[config.mk]
export PLATFORM = asap7
export DESIGN_NAME = lif_layer_network
export DESIGN_NICKNAME = d
export VERILOG_FILES = /design/src/rtl/lif_pkg.sv /design/src/rtl/lif_neuron_core.sv /design/src/rtl/lif_layer_network.sv
export SDC_FILE = /design/constraint.sdc
export NUM_CORES = 1
export LEC_CHECK = 0
export ABC_AREA = 1
export BUFFER_PORTS_ARGS = -buffer_cell BUFx2_ASAP7_75t_R
export CAP_MARGIN = 20
export CORE_MARGIN = 1.5
export CORE_UTILIZATION = 30
export CORNER = BC
export CTS_CLUSTER_SIZE = 10
export DETAILED_ROUTE_END_ITERATION = 8
export HOLD_SLACK_MARGIN = 10.0
export PLACE_DENSITY = 0.49
export SLEW_MARGIN = 40
export SYNTH_ARGS = -nofsm -noshare
export SYNTH_HDL_FRONTEND = slang
export SYNTH_SLANG_ARGS = --single-unit
[constraint.sdc]
# times in ps, capacitances in fF
create_clock -name clk -period 395 [get_ports clk]
set_input_delay 39.5 -clock clk [delete_from_list [all_inputs] [get_ports clk]]
set_output_delay 39.5 -clock clk [all_outputs]
set_load 2 [all_outputs]
[src/rtl/lif_pkg.sv]
// Shared constants and saturating arithmetic helpers for the LIF layer.
package lif_pkg;

    localparam int unsigned DEF_N_IN        = 3;
    localparam int unsigned DEF_W           = 8;
    localparam int unsigned DEF_THRESH      = 200;
    localparam int unsigned DEF_LEAK_SHIFT  = 3;
    localparam int unsigned DEF_REFRAC      = 2;
    localparam int unsigned DEF_WEIGHT_INIT = 64;
    localparam int unsigned CNT_W           = 16;
    localparam int unsigned CALC_W          = 32;

    // Membrane after one cycle of exponential decay.
    function automatic logic [CALC_W-1:0] leak(input logic [CALC_W-1:0] s,
                                               input int unsigned shift);
        return s - (s >> shift);
    endfunction

    // a + b clamped to the largest unsigned value of the given width.
    function automatic logic [CALC_W-1:0] sat_add(input logic [CALC_W-1:0] a,
                                                  input logic [CALC_W-1:0] b,
                                                  input int unsigned width);
        logic [CALC_W:0] sum;
        logic [CALC_W:0] lim;
        sum = {1'b0, a} + {1'b0, b};
        lim = ((CALC_W+1)'(1) << width) - (CALC_W+1)'(1);
        return (sum > lim) ? lim[CALC_W-1:0] : sum[CALC_W-1:0];
    endfunction

endpackage

[src/rtl/lif_neuron_core.sv]
// Single leaky-integrate-and-fire neuron with refractory hold and saturating integration.
module lif_neuron_core
    import lif_pkg::*;
#(
    parameter int unsigned W          = DEF_W,
    parameter int unsigned THRESH     = DEF_THRESH,
    parameter int unsigned LEAK_SHIFT = DEF_LEAK_SHIFT,
    parameter int unsigned REFRAC     = DEF_REFRAC
) (
    input  logic         clk,
    input  logic         reset,
    input  logic [W-1:0] current,
    output logic [W-1:0] state,
    output logic         spike
);

    localparam int unsigned RW = (REFRAC > 0) ? $clog2(REFRAC + 1) : 1;

    logic [RW-1:0]     refr;
    logic [CALC_W-1:0] v_c;

    always_comb begin
        v_c = sat_add(leak(CALC_W'(state), LEAK_SHIFT), CALC_W'(current), W);
    end

    // While refractory the membrane is pinned to zero and the input is ignored.
    always_ff @(posedge clk or negedge reset) begin
        if (!reset) begin
            state <= '0;
            refr  <= '0;
            spike <= 1'b0;
        end else if (refr != '0) begin
            state <= '0;
            refr  <= refr - RW'(1);
            spike <= 1'b0;
        end else if (v_c >= CALC_W'(THRESH)) begin
            state <= '0;
            refr  <= RW'(REFRAC);
            spike <= 1'b1;
        end else begin
            state <= W'(v_c);
            spike <= 1'b0;
        end
    end

endmodule

[src/rtl/lif_layer_network.sv]
// LIF layer: N_IN input neurons feeding one output neuron through programmable weights.
module lif_layer_network
    import lif_pkg::*;
#(
    parameter int unsigned N_IN        = DEF_N_IN,
    parameter int unsigned W           = DEF_W,
    parameter int unsigned THRESH      = DEF_THRESH,
    parameter int unsigned LEAK_SHIFT  = DEF_LEAK_SHIFT,
    parameter int unsigned REFRAC      = DEF_REFRAC,
    parameter int unsigned WEIGHT_INIT = DEF_WEIGHT_INIT,
    localparam int unsigned AW         = (N_IN > 1) ? $clog2(N_IN) : 1
) (
    input  logic              clk,
    input  logic              reset,
    input  logic [N_IN*W-1:0] ext_current,
    input  logic              wr_en,
    input  logic [AW-1:0]     wr_addr,
    input  logic [W-1:0]      wr_data,
    input  logic              cnt_clr,
    output logic [N_IN-1:0]   spike_in,
    output logic              spike_output,
    output logic [W-1:0]      state,
    output logic [CNT_W-1:0]  spike_count
);

    localparam int unsigned SW    = W + $clog2(N_IN) + 1;
    localparam logic [W-1:0] W_MAX = '1;

    logic [W-1:0]  weight [N_IN];
    logic [W-1:0]  cur_out;
    logic [SW-1:0] sum_c;
    logic [W-1:0]  cur_next_c;
    logic [W-1:0]  in_state_unused [N_IN];

    for (genvar g = 0; g < N_IN; g++) begin : g_in
        lif_neuron_core #(
            .W(W), .THRESH(THRESH), .LEAK_SHIFT(LEAK_SHIFT), .REFRAC(REFRAC)
        ) u_core (
            .clk     (clk),
            .reset   (reset),
            .current (ext_current[g*W +: W]),
            .state   (in_state_unused[g]),
            .spike   (spike_in[g])
        );
    end

    lif_neuron_core #(
        .W(W), .THRESH(THRESH), .LEAK_SHIFT(LEAK_SHIFT), .REFRAC(REFRAC)
    ) u_out (
        .clk     (clk),
        .reset   (reset),
        .current (cur_out),
        .state   (state),
        .spike   (spike_output)
    );

    // Weighted spike sum, wide enough to never wrap, then clamped to W bits.
    always_comb begin
        sum_c = '0;
        for (int i = 0; i < N_IN; i++) begin
            if (spike_in[i]) begin
                sum_c = sum_c + SW'(weight[i]);
            end
        end
        cur_next_c = (sum_c > SW'(W_MAX)) ? W_MAX : sum_c[W-1:0];
    end

    // Out-of-range addresses match no entry and are dropped.
    always_ff @(posedge clk or negedge reset) begin
        if (!reset) begin
            for (int i = 0; i < N_IN; i++) begin
                weight[i] <= W'(WEIGHT_INIT);
            end
        end else begin
            for (int i = 0; i < N_IN; i++) begin
                if (wr_en && (32'(wr_addr) == i)) begin
                    weight[i] <= wr_data;
                end
            end
        end
    end

    always_ff @(posedge clk or negedge reset) begin
        if (!reset) begin
            cur_out <= '0;
        end else begin
            cur_out <= cur_next_c;
        end
    end

    // Clear wins over counting; the count sticks at all-ones.
    always_ff @(posedge clk or negedge reset) begin
        if (!reset) begin
            spike_count <= '0;
        end else if (cnt_clr) begin
            spike_count <= '0;
        end else if (spike_output && (spike_count != '1)) begin
            spike_count <= spike_count + CNT_W'(1);
        end
    end

endmodule

[asap7_excerpts/config.mk]
# Excerpt of asap7/config.mk
# A value set with ?= is a default, which the design's own settings replace.
export DONT_USE_CELLS          = *x1p*_ASAP7* *xp*_ASAP7*
export DONT_USE_CELLS          += SDF* ICG*
export MIN_ROUTING_LAYER       ?= M2
export MIN_CLK_ROUTING_LAYER   ?= M4
export MAX_ROUTING_LAYER       ?= M7
[asap7_excerpts/tech.lef]
# Excerpt of asap7/lef/asap7_tech_1x_201209.lef
LAYER M2
  TYPE ROUTING ;
  DIRECTION HORIZONTAL ;
  WIDTH 0.018 ;
  PITCH 0.045 0.036 ;
END M2
LAYER M3
  TYPE ROUTING ;
  DIRECTION VERTICAL ;
  PITCH 0.036 ;
  WIDTH 0.018 ;
END M3
LAYER M4
  TYPE ROUTING ;
  DIRECTION HORIZONTAL ;
  PITCH 0.048 ;
  WIDTH 0.024 ;
END M4
LAYER M5
  TYPE ROUTING ;
  DIRECTION VERTICAL ;
  PITCH 0.048 ;
  WIDTH 0.024 ;
END M5
LAYER M6
  TYPE ROUTING ;
  DIRECTION HORIZONTAL ;
  PITCH 0.064 ;
  WIDTH 0.032 ;
END M6
LAYER M7
  TYPE ROUTING ;
  DIRECTION VERTICAL ;
  PITCH 0.064 ;
  WIDTH 0.032 ;
  TYPE ROUTING ;
  DIRECTION VERTICAL ;
END M7
# Excerpt of asap7/lef/asap7sc7p5t_28_R_1x_220121a.lef
SITE asap7sc7p5t
  CLASS CORE ;
  SIZE 0.054 BY 0.270 ;
END asap7sc7p5t
[asap7_excerpts/setRC.tcl]
# Excerpt of asap7/setRC.tcl
# kohm/um and fF/um, for estimates until the routed wires are extracted.
set_layer_rc -layer M2 -resistance 4.62311E-02 -capacitance 1.84542E-01
set_layer_rc -layer M3 -resistance 3.63251E-02 -capacitance 1.53955E-01
set_layer_rc -layer M4 -resistance 2.03083E-02 -capacitance 1.89434E-01
set_layer_rc -layer M5 -resistance 1.93005E-02 -capacitance 1.71593E-01
set_layer_rc -layer M6 -resistance 1.18619E-02 -capacitance 1.76146E-01
set_layer_rc -layer M7 -resistance 1.25311E-02 -capacitance 1.47030E-01
set_wire_rc -signal -resistance 3.23151E-02 -capacitance 1.73323E-01
set_wire_rc -clock -resistance 5.13971E-02 -capacitance 1.44549E-01
[asap7_excerpts/cells.lib]
/* Excerpt of the cell library that the flow read, with its values unchanged. It holds, for a
   selection of cell families, the type with the most instances after synthesis of run 1. Some cells
   of the worst setup path after synthesis of run 1 are included. Delay tables are given for some
   arcs of that path, cut to the rows and columns near its slews and loads. Of an arc's conditions,
   only those that set its delay on the path are kept. Units and nominal conditions, the same in
   each file, are given once. Other cells, attributes and tables are omitted. */
/* asap7/lib/NLDM/asap7sc7p5t_INVBUF_RVT_FF_nldm_220122.lib.gz */
library (asap7sc7p5t_INVBUF_RVT_FF_nldm_211120) {
  delay_model : table_lookup;
  capacitive_load_unit (1,ff);
  leakage_power_unit : "1pW";
  time_unit : "1ps";
  voltage_unit : "1V";
  input_threshold_pct_fall : 50;
  input_threshold_pct_rise : 50;
  nom_temperature : 0;
  nom_voltage : 0.77;
  output_threshold_pct_fall : 50;
  output_threshold_pct_rise : 50;
  slew_lower_threshold_pct_fall : 10;
  slew_lower_threshold_pct_rise : 10;
  slew_upper_threshold_pct_fall : 90;
  slew_upper_threshold_pct_rise : 90;
  operating_conditions (PVT_0P77V_0C) {
    process : 1;
    temperature : 0;
    voltage : 0.77;
  }
  lu_table_template (delay_template_7x7_x1) {
    variable_1 : input_net_transition;
    variable_2 : total_output_net_capacitance;
  }
  cell (INVx1_ASAP7_75t_R) {
    area : 0.04374;
    leakage_power () {
      value : 32.6162;
    }
    pin (Y) {
      direction : output;
      function : "!A";
      timing () {
        related_pin : "A";
        timing_sense : negative_unate;
        timing_type : combinational;
        cell_rise (delay_template_7x7_x1) {
          index_1 ("20, 40, 80");
          index_2 ("0.72, 1.44, 2.88");
          values ( \
            "8.68634, 11.5546, 16.0743", \
            "11.5826, 15.3862, 21.4407", \
            "15.5679, 20.7902, 28.861" \
          );
        }
      }
    }
    pin (A) {
      direction : input;
      capacitance : 0.683716;
      rise_capacitance : 0.683678;
      fall_capacitance : 0.683716;
    }
  }
}
/* asap7/lib/NLDM/asap7sc7p5t_SIMPLE_RVT_FF_nldm_211120.lib.gz */
library (asap7sc7p5t_SIMPLE_RVT_FF_nldm_250407) {
  lu_table_template (delay_template_7x7) {
    variable_1 : input_net_transition;
    variable_2 : total_output_net_capacitance;
  }
  cell (FAx1_ASAP7_75t_R) {
    area : 0.20412;
    pin (CON) {
      direction : output;
      function : "(!A * !B) + (!A * !CI) + (!B * !CI)";
      timing () {
        related_pin : "B";
        timing_sense : negative_unate;
        timing_type : combinational;
        when : "(A * !CI)";
        cell_fall (delay_template_7x7) {
          index_1 ("20, 40, 80");
          index_2 ("2.88, 5.76");
          values ( \
            "25.5166, 37.1757", \
            "31.4497, 43.2832", \
            "40.0173, 54.7213" \
          );
        }
      }
    }
    pin (SN) {
      direction : output;
      function : "(A * B * !CI) + (A * !B * CI) + (!A * B * CI) + (!A * !B * !CI)";
    }
    pin (A) {
      direction : input;
      capacitance : 2.04328;
      rise_capacitance : 2.04328;
      fall_capacitance : 2.0414;
    }
    pin (B) {
      direction : input;
      capacitance : 2.24198;
      rise_capacitance : 2.23871;
      fall_capacitance : 2.24198;
    }
    pin (CI) {
      direction : input;
      capacitance : 1.65129;
      rise_capacitance : 1.64904;
      fall_capacitance : 1.65129;
    }
  }
  cell (NAND2x1_ASAP7_75t_R) {
    area : 0.08748;
    cell_leakage_power : 73.0228;
    leakage_power () {
      value : 73.0228;
    }
    pin (Y) {
      direction : output;
      function : "(!A) + (!B)";
      timing () {
        related_pin : "B";
        timing_sense : negative_unate;
        timing_type : combinational;
        cell_rise (delay_template_7x7) {
          index_1 ("20, 40");
          index_2 ("0.72, 1.44, 2.88");
          values ( \
            "10.0462, 12.84, 17.2648", \
            "13.3297, 16.99, 22.7989" \
          );
        }
      }
    }
    pin (A) {
      direction : input;
      capacitance : 1.07898;
      rise_capacitance : 1.07898;
      fall_capacitance : 1.04531;
    }
    pin (B) {
      direction : input;
      capacitance : 1.08055;
      rise_capacitance : 1.07894;
      fall_capacitance : 1.08055;
    }
  }
  cell (NOR2x1_ASAP7_75t_R) {
    area : 0.08748;
    cell_leakage_power : 45.8729;
    leakage_power () {
      value : 45.8729;
    }
    pin (Y) {
      direction : output;
      function : "(!A * !B)";
      timing () {
        related_pin : "B";
        timing_sense : negative_unate;
        timing_type : combinational;
        cell_rise (delay_template_7x7) {
          index_1 ("20, 40, 80");
          index_2 ("0.72, 1.44");
          values ( \
            "9.11875, 11.9025", \
            "11.4874, 15.1058", \
            "14.5919, 19.3293" \
          );
        }
      }
    }
    pin (A) {
      direction : input;
      capacitance : 1.08944;
      rise_capacitance : 1.05275;
      fall_capacitance : 1.08944;
    }
    pin (B) {
      direction : input;
      capacitance : 1.10419;
      rise_capacitance : 1.10419;
      fall_capacitance : 1.10223;
    }
  }
}
# Cells and area after synthesis of run 1, for the excerpt's cell types
synth_cells_by_type:
  columns: ["cell_type", "n", "area_um2"]
  rows:
  - ["INVx1", 208, 9.098]
  - ["NOR2x1", 166, 14.522]
  - ["NAND2x1", 131, 11.460]
  - ["FAx1", 12, 2.449]
  - ["types not in the excerpt (33)", 560, 89.448]
  - ["total", 1077, 126.977]

# Cell delays on the worst setup path before layout of run 1
# No wires, ideal clock.
synth_launch:
  path_type: "register to register"
  launch_clk_at_ps: 0.0
synth_path_arcs:
  columns: ["cell_type", "pins", "edge_in_out", "in_slew_ps", "fanout", "load_fF", "arc_delay_ps"]
  rows:
  - ["DFFASRHQNx1", "CLK -> QN", "rise -> rise", 0.0, 4, 3.83, 48.0]
  - ["INVx1", "A -> Y", "rise -> fall", 32.9, 3, 3.29, 18.3]
  - ["NAND2x1", "B -> Y", "fall -> rise", 23.1, 2, 1.76, 14.5]
  - ["INVx1", "A -> Y", "rise -> fall", 20.4, 1, 1.65, 10.8]
  - ["FAx1", "CI -> CON", "fall -> rise", 13.1, 4, 5.85, 42.9]
  - ["FAx1", "CON -> SN", "rise -> fall", 83.3, 3, 2.36, 28.3]
  - ["INVx1", "A -> Y", "fall -> rise", 44.8, 1, 2.24, 19.5]
  - ["FAx1", "B -> CON", "rise -> fall", 24.0, 3, 3.00, 27.2]
  - ["INVx1", "A -> Y", "fall -> rise", 39.7, 1, 1.24, 14.3]
  - ["OAI21x1", "A1 -> Y", "rise -> fall", 17.2, 1, 1.22, 8.6]
  - ["OAI21x1", "A1 -> Y", "fall -> rise", 14.5, 2, 2.02, 13.9]
  - ["NOR2x1", "B -> Y", "rise -> fall", 18.9, 1, 1.08, 9.9]
  - ["OAI21x1", "A2 -> Y", "fall -> rise", 13.1, 2, 2.00, 12.8]
  - ["OAI21x1", "A2 -> Y", "rise -> fall", 19.1, 2, 3.31, 14.1]
  - ["NAND2x2", "B -> Y", "fall -> rise", 20.3, 4, 4.85, 16.1]
  - ["OAI21x1", "B -> Y", "rise -> fall", 22.2, 4, 4.03, 18.1]
  - ["INVx2", "A -> Y", "fall -> rise", 24.8, 1, 1.24, 8.5]
  - ["OAI21x1", "A1 -> Y", "rise -> fall", 9.9, 7, 7.72, 20.9]
  - ["NOR2x1", "B -> Y", "fall -> rise", 39.0, 1, 0.62, 10.9]
synth_path_end:
  arrival_ps: 357.6
  t_required_ps: 379.7
  setup_slack_ps: 22.1

==> results of run 1 <==
-- final cells by class --
class	instances	area, um2
fill	2102	274
multi-input combinational	741	80.4
sequential	92	34.9
inverter	222	9.97
timing repair buffer	84	6.30
tap	150	4.37
tie	92	4.02
clock buffer	12	1.46
clock inverter	4	0.350
-- worst paths after layout --
check                                              from                       to  slack [ps]  cells after the start
min in group asynchronous                         reset           u_out.state[2]          23                      2
worst max register to register  g_in[1].u_core.state[3]  g_in[1].u_core.state[1]          20                     17
max in group asynchronous                         reset  g_in[2].u_core.state[5]         289                      3
worst max-delay path            g_in[1].u_core.state[3]  g_in[1].u_core.state[1]          20                     17
worst min-delay path                     ext_current[0]  g_in[0].u_core.state[0]          14                      3
worst min register to register          spike_count[15]          spike_count[15]          40                      1
-- placed cells by master, fill, tap and decap left out, drive strengths merged --
cell,instances
OR2,8
AOI211,1
NOR3,24
AO32,1
BUF,96
AND3,12
TIEHI,92
NAND2,137
AND2,32
OA21,16
OAI22,1
AND4,5
OR4,4
AOI22,3
NOR2,170
MAJ,4
INV,226
OAI21,89
NAND3,19
AOI21,91
OR3,4
DFFASRHQN,92
FA,12
OR5,3
OA211,1
AOI221,1
XOR2,39
XNOR2,15
AO22,1
AO21,48
-- worst register-to-register path: stages (launching register included) --
cell	delay, ps
DFFASRHQNx1	45
INVx1	16
NAND2x1	15
INVx1	13
FAx1	67
INVx1	22
FAx1	29
INVx1	15
OAI21x1	9
OAI21x1	14
NOR2x1	11
OAI21x1	14
OAI21x1	15
NAND2x2	17
OAI21x1	19
INVx2	9
OAI21x1	22
NOR2x1	12
-- logic make-up (layout without fill, tap and decap cells) --
kind of cell               after synthesis  in the layout  synth area share
DFF                                     92             92             0.275
and+or+nand+nor                        418            418             0.320
other                                    1             92          0.000344
xor gates and xnor gates                54             54            0.0682
AOI/OAI and AO/OA                      253            253             0.222
adders and majority gates               16             16            0.0234
buffers and inverters                  243            322            0.0916
-- routing by layer --
| layer | up-vias | global-route usage | part of all wire |
|---|---|---|---|
| M7 | - | 0 | 0 |
| M6 | 0 | 0 | 0 |
| M5 | 0 | 0.0113 | 0.022 |
| M4 | 43 | 0.0149 | 0.051 |
| M3 | 190 | 0.105 | 0.49 |
| M2 | 4628 | 0.118 | 0.43 |
| M1 | 3557 | - | - |
-- stage by stage --
step	cell area [um2]	worst slack, ps	util
CTS	142	8.97	0.341
global route	142	1.89	0.341
detailed placement	139	11.2	0.334
global placement	139	15.2	0.334
floorplan	131	22.1	-
finish	142	20.4	0.341
-- repair_timing --
action	CTS	global route
hold buffers	10	1
setup buffers	0	2
setup endpoints to repair	0	7
hold endpoints to repair	28	1
-- sequential cells by signal (all words and copies together), names as in the netlist --
| signal | cells |
|---|---|
| u_out.refr | 2 |
| g_in.u_core.refr | 6 |
| g_in.u_core.state | 24 |
| weight | 24 |
| spike_count | 16 |
| u_out.state | 8 |
| u_out.spike | 1 |
| g_in.u_core.spike | 3 |
| cur_out | 8 |
==> key figures, run 1 <==
Floorplanning
  • Core ar.: 416 um2
  • DIE HEIGHT: 23.6 um
  • DIE AREA: ~560 um2
  • Initial Utilization: 0.306
  • Std cell rows: between 70 and 80
  • Num ports: between 60 and 70
  • Die span in x: approximately 24 um

Synth
  • Synth Cell Area: about 130 um2
  • Top cell type's share of synthesized area: 0.275
  • Post-synth top cells: INVx1, NOR2x1, NAND2x1, DFFASRHQNx1, AOI21x1
  • Synth top area cells: DFFASRHQNx1, NOR2x1, NAND2x1
  • Async set-reset flop share out of synthesis: 1.00
  • Yosys top cell by area: DFFASRHQNx1
  • Top-count cell post-synth: INVx1
  • Post-synthesis sequential area ratio: 0.275
  • Netlist cell types: 37
  • Top FF cell, synth: DFFASRHQNx1
  • Synth warn: 1
  • Synthesized area per cell: roughly 0.12 um2
  • Synth Register Bits: slightly above 90
  • Cells after synthesis: approximately 1100

Timing
  • Tcrit/Tclk final: 0.948
  • Min Clock Period, post-route: around 370 ps
  • Skew final: approximately 4.0 ps
  • Slew @ Worst Pin: between 150 and 200 ps
  • # setup viols final: 0
  • RSZ-0062 raised after global routing: no
  • Pins Over Slew Limit: 0
  • Hold WS: about 14 ps
  • Fmax: ~2.7 GHz
  • Fin Setup TNS: 0 ps
  • Slew HR: 0.506
  • Final hold violation count: 0

Clock network
  • Clk slew on worst S/H paths: between 20 and 25 ps
  • Clock root buffer: BUFx4
  • CTS Buf Count: 9
  • Clock Latency Late Sink: between 50 and 60 ps
  • Max Root-Sink Buffers: 2
  • CTS resizes: 0
  • H-Tree Depth: 3
  • CTS tree: built
  • Clock sink total: 92

Cells and area
  • Antenna Cells: 0
  • Post-Layout Cell Count: ~1400
  • Share of post-route cells with drive strength above 1: 0.192
  • Nets@finish: approximately 1300
  • P&R area growth vs syn: 11.7%

Route
  • Routed WL: roughly 2300 um
  • M4 WL: roughly 120 um
  • Initial DRC count: approximately 120
  • ANT nets after route: 0
  • Via density: roughly 6
  • M3 Wirelength: roughly 1100 um
  • Initial DRT Pass Iterations: 3
  • M2 Wirelength: 1010 um
  • # DRC: 0
  • Wire per inst: 1.66 um
  • Vias: around 8400

Setup path
  • CP peak stage delay: 67 ps
  • Crit path max-delay family: adder cells
  • Worst Path Required: between 400 and 500 ps
  • Most used cell along the critical path: OAI21x1
  • WP buf/inv: 5
  • Critical Path Sink Type: flip-flop
  • Worst path slowest cell: FAx1
  • Critical Path Fanout Max: 7
  • WS Path Type: reg -> reg
  • Cell Chain, Critical Path: INVx1, NAND2x1, INVx1, FAx1, INVx1, FAx1, INVx1, OAI21x1, OAI21x1, NOR2x1, OAI21x1, OAI21x1, NAND2x2, OAI21x1, INVx2, OAI21x1, NOR2x1
  • Startpoint types: flip-flop
  • WP data arrival: between 400 and 500 ps

Placement
  • DP Cell Count: approximately 1400
  • IO buf count: 65
  • HPWL after detailed placement: approximately 2000 um
  • GP Congestion: 0.545

Min path
  • Hold Crit Class: in -> reg

Global route
  • First-pass GRT wire length: 3810 um
  • GRT Resource Usage Total: 0.0514
  • Vias in the first global route: around 8000
  • Largest net degree at the start of global routing: between 50 and 60
  • GRT overflow: 0

Flow run
  • Max-cap violation count: 0

Outcome
  • Outcome: completed
Power of run 1 is not shown: default switching activity piles up to over one toggle a cycle in this logic, so the estimate is an artifact.
==> run 2, diff against run 1 <==
--- a/config.mk
+++ b/config.mk
@@ -14,7 +14,6 @@
 export CTS_CLUSTER_SIZE = 10
 export DETAILED_ROUTE_END_ITERATION = 8
 export HOLD_SLACK_MARGIN = 10.0
-export PLACE_DENSITY = 0.49
 export SLEW_MARGIN = 40
 export SYNTH_ARGS = -nofsm -noshare
 export SYNTH_HDL_FRONTEND = slang
==> key figures, run 2 (synthesis results as in run 1) <==
Setup path
  • Worst Path Required: between 400 and 500 ps
  • WP data arrival: slightly above 400 ps
  • Startpoint types: flip-flop
  • Cell Chain, Critical Path: INVx1, NAND2x1, INVx1, FAx1, INVx1, FAx1, INVx1, OAI21x1, OAI21x1, NOR2x1, OAI21x1, OAI21x1, NAND2x2, OAI21x1, INVx2, OAI21x1, NOR2x1
  • Critical Path Start: g_in[1].u_core.state[3]
  • Worst-case reg-to-reg path depth: 17
  • Critical Path Sink Type: flip-flop
  • Worst path slowest cell: FAx1
  • Crit path max-delay family: adder cells
  • Reg2Reg Setup Slack: about 21 ps
  • Most used cell along the critical path: OAI21x1
  • Reg-to-Reg End: g_in[1].u_core.state[6]
  • WP buf/inv: 5
  • Critical Path Fanout Max: 7
  • RR Startpoint: g_in[1].u_core.state[3]
  • WS Path Type: reg -> reg
  • CP peak stage delay: 65 ps

Timing
  • Min Clock Period, post-route: roughly 370 ps
  • Fin Setup TNS: 0 ps
  • Slew HR: 0.640
  • Final hold violation count: 0
  • Pins Over Slew Limit: 0
  • Slew @ Worst Pin: roughly 120 ps
  • Skew final: 4.93 ps
  • RSZ-0062 raised after global routing: no
  • # setup viols final: 0
  • Fmax: 2.68 GHz
  • Tcrit/Tclk final: 0.946

Global route
  • GRT Resource Usage Total: 0.0503
  • Vias in the first global route: approximately 8000
  • Largest net degree at the start of global routing: just over 40
  • GRT overflow: 0
  • First-pass GRT wire length: between 3000 and 4000 um

Cells and area
  • Multi-input gate area: approximately 80 um2
  • Share of post-route cells with drive strength above 1: 0.194
  • Antenna Cells: 0
  • FILL cells: roughly 2100
  • Most frequent cells in the layout: INVx1, NOR2x1, NAND2x1, DFFASRHQNx1, TIEHIx1
  • Register area: 34.9 um2
  • Commonest non-fill, non-tap cell in the layout: INVx1
  • P&R area growth vs syn: 11.9%
  • Largest regs: g_in.u_core.state: 24 flops, weight: 24 flops, spike_count: 16 flops
  • Nets@finish: approximately 1300

Clock network
  • Clock sink total: 92
  • CTS tree: built
  • H-Tree Depth: 3
  • Clock Latency Late Sink: slightly above 50 ps
  • CTS Buf Count: 9
  • Clk slew on worst S/H paths: ~23 ps
  • Max Root-Sink Buffers: 2
  • CTS resizes: 0
  • Clock root buffer: BUFx4

Floorplanning
  • Initial Utilization: 0.306
  • DIE HEIGHT: about 24 um
  • Core ar.: 416 um2
  • Std cell rows: 75
  • Die span in x: 23.6 um
  • Num ports: 66
  • DIE AREA: around 560 um2

Route
  • M4 WL: 98 um
  • ANT nets after route: 0
  • Routed WL: between 2000 and 2500 um
  • M2 Wirelength: slightly below 1000 um
  • Via density: about 6.1
  • Initial DRT Pass Iterations: 3
  • Vias: between 8000 and 9000
  • Wire per inst: around 1.6 um
  • Initial DRC count: 87
  • M3 Wirelength: around 1100 um
  • # DRC: 0

Flow run
  • Max-cap violation count: 0

Min path
  • Hold Crit Class: in -> async

Placement
  • IO buf count: 65
  • GP Congestion: roughly 0.55
  • HPWL after detailed placement: ~1900 um

Outcome
  • Outcome: completed
-- run 2: cell count changes in the layout (fill, tap and decap cells not counted), sizes merged --
cell	previous run	this run
CKINVDC	0	1
BUF	96	97
-- run 2: repair_timing --
item,in CTS,in global routing
setup endpoints to repair,0,7
setup buffers,0,3
hold buffers,11,1
endpoints found under the hold margin,49,1
-- run 2: worst max-delay path by stage --
stage,slack (ps),depth (start not counted),end
after floorplan,22,17,g_in[1].u_core.state[0]
final,21,17,g_in[1].u_core.state[6]
after CTS,11,17,g_in[1].u_core.state[5]
after global placement,17,17,g_in[1].u_core.state[0]
after global routing,5,17,g_in[1].u_core.state[1]
after detailed placement,13,17,g_in[1].u_core.state[1]
-- run 2: stage by stage --
stage                     std cells  hold WS (ps)  setup WS [ps]   util  area, um2
after CTS                      1395          10.9           10.6  0.341        142
after floorplan                1168          13.7           22.1      -        131
after detailed placement       1368          39.6           12.6  0.334        139
final                          1399          11.4           21.2  0.342        142
after global placement         1368          39.2           17.1  0.334        139
after global routing           1399          10.6           4.59  0.342        142
-- run 2: layer usage --
| layer | part of all wire | vias up | GRT usage |
|---|---|---|---|
| M2 | 0.43 | 4699 | 0.115 |
| M6 | 0 | 0 | 0 |
| M5 | 0.029 | 0 | 0.0134 |
| M4 | 0.043 | 51 | 0.0112 |
| M3 | 0.50 | 199 | 0.104 |
| M7 | 0 | - | 0 |
| M1 | - | 3561 | - |
-- run 2: layout make-up --
class / instances / area share
Timing Repair Buffer: 86 / 0.0451
Tap cell: 150 / 0.0308
Multi-Input combinational cell: 741 / 0.566
Clock buffer: 11 / 0.00893
Sequential cell: 92 / 0.246
Tie cell: 92 / 0.0283
Clock inverter: 5 / 0.00503
Inverter: 222 / 0.0702
Power of run 2 is left out for the same reason.
==> run 3, diff against run 2 <==
--- a/config.mk
+++ b/config.mk
@@ -6,6 +6,7 @@
 export NUM_CORES = 1
 export LEC_CHECK = 0
 export ABC_AREA = 1
+export ABC_CLOCK_PERIOD_IN_PS = 395
 export BUFFER_PORTS_ARGS = -buffer_cell BUFx2_ASAP7_75t_R
 export CAP_MARGIN = 20
 export CORE_MARGIN = 1.5
@@ -14,6 +15,7 @@
 export CTS_CLUSTER_SIZE = 10
 export DETAILED_ROUTE_END_ITERATION = 8
 export HOLD_SLACK_MARGIN = 10.0
+export PLACE_DENSITY_LB_ADDON = 0.1
 export SLEW_MARGIN = 40
 export SYNTH_ARGS = -nofsm -noshare
 export SYNTH_HDL_FRONTEND = slang
==> key figures, run 3 (synthesis results as in run 1) <==
Setup path
  • Cell Chain, Critical Path: NOR2x1, NOR2x1, INVx1, NAND2x1, OA21x2, AO22x1, FAx1, INVx1, FAx1, FAx1, INVx1, NAND2x1, OAI21x1, AOI21x1, AOI21x1, OAI21x1, INVx1, NAND2x1
  • WP depth: 18
  • WS Path Type: reg -> reg
  • Worst-case reg-to-reg path depth: 18
  • Crit path max-delay family: compound AO/OA/AOI/OAI gates
  • Worst Path Required: roughly 430 ps
  • WP buf/inv: 4
  • Worst path slowest cell: DFFASRHQNx1
  • CP peak stage delay: between 50 and 60 ps
  • Critical Path Fanout Max: 6
  • Startpoint types: flip-flop
  • Critical Path Sink Type: flip-flop
  • Most used cell along the critical path: INVx1
  • WP data arrival: ~400 ps

Global route
  • GRT Resource Usage Total: 0.0539
  • Vias in the first global route: 8087
  • Largest net degree at the start of global routing: 27
  • GRT overflow: 0
  • First-pass GRT wire length: just under 4000 um

Route
  • M4 WL: 95 um
  • M3 Wirelength: 1200 um
  • ANT nets after route: 0
  • Vias: between 8000 and 9000
  • M2 Wirelength: approximately 1100 um
  • # DRC: 0
  • Wire per inst: 1.74 um
  • Routed WL: approximately 2400 um
  • Initial DRT Pass Iterations: 3
  • Initial DRC count: 115
  • Via density: slightly below 6

Cells and area
  • Nets@finish: 1300
  • Commonest non-fill, non-tap cell in the layout: INVx1
  • Largest regs: g_in.u_core.state: 24 flops, weight: 24 flops, spike_count: 16 flops
  • Share of post-route cells with drive strength above 1: 0.198
  • FILL cells: approximately 2200
  • Antenna Cells: 0
  • P&R area growth vs syn: 12.6%
  • Most frequent cells in the layout: INVx1, NOR2x1, NAND2x1, DFFASRHQNx1, TIEHIx1

Outcome
  • Outcome: completed

Placement
  • HPWL after detailed placement: around 2100 um
  • Pre-CTS setup slack: ~21 ps
  • GP Congestion: 0.541
  • IO buf count: 65

Clock network
  • Clk slew on worst S/H paths: between 20 and 25 ps
  • H-Tree Depth: 3
  • Max Root-Sink Buffers: 2
  • Clock sink total: 92
  • Clock root buffer: BUFx4
  • CTS Buf Count: 9
  • CTS tree: built
  • CTS resizes: 0
  • Clock Latency Late Sink: 52 ps

Floorplanning
  • Std cell rows: 75
  • DIE HEIGHT: 23.6 um
  • Core ar.: approximately 420 um2
  • DIE AREA: between 500 and 600 um2
  • Die span in x: about 24 um
  • Num ports: 66
  • Initial Utilization: 0.306

Timing
  • RSZ-0062 raised after global routing: no
  • Tcrit/Tclk final: 0.925
  • Pins Over Slew Limit: 0
  • Setup ws final: around 30 ps
  • Slew @ Worst Pin: between 100 and 150 ps
  • Fin Setup TNS: 0 ps
  • Fmax: 2.74 GHz
  • Slew HR: 0.644
  • # setup viols final: 0
  • Final hold violation count: 0
  • Min Clock Period, post-route: around 370 ps
  • Skew final: around 4.1 ps

Flow run
  • Max-cap violation count: 0

Min path
  • Hold Crit Class: in -> async
[run 3: worst min-delay path, stage by stage]
cell     delay (ps)
BUFx2            10
BUFx2            18
BUFx12f          17
[run 3: cell type report]
class                           count  area [um2]  area share
Clock inverter                      5       0.729     0.00510
Inverter                          222        9.97      0.0697
Timing Repair Buffer               92        7.41      0.0518
Clock buffer                       11        1.22     0.00856
Tie cell                           92        4.02      0.0281
Multi-Input combinational cell    741        80.4       0.562
Sequential cell                    92        34.9       0.244
Tap cell                          150        4.37      0.0306
[run 3: through the flow]
step            util  cells  hold WS (ps)  cell area [um2]
2_1_floorplan      -   1168          13.7              131
3_3_place_gp   0.335   1371          39.4              139
3_5_place_dp   0.337   1373          39.9              140
4_1_cts        0.344   1403          10.3              143
5_1_grt        0.344   1405          10.1              143
6_report       0.344   1405          11.0              143
[run 3: final timing paths]
| kind | startpoint | end | slack, ps |
|---|---|---|---|
| min reg2reg | spike_count[15] | spike_count[15] | 40 |
| min | reset | cur_out[7] | 11 |
| max reg2reg | g_in[0].u_core.spike | cur_out[6] | 30 |
| min in group clk | ext_current[0] | g_in[0].u_core.state[0] | 14 |
| max | g_in[0].u_core.spike | cur_out[6] | 30 |
| max in group asynchronous | reset | g_in[2].u_core.refr[0] | 313 |
[run 3: repair_timing]
action | in CTS | in global routing
hold buffers | 14 | 1
setup endpoints to repair | 0 | 2
setup buffers | 0 | 1
endpoints found under the hold margin | 37 | 1
[run 3: per-layer routing]
layer,GRT usage,vias up
M1,-,3574
M2,0.128,4575
M3,0.110,187
M4,0.0118,40
M5,0.0120,2
M6,0,0
M7,0,-
Power of run 3 is left out for the same reason.
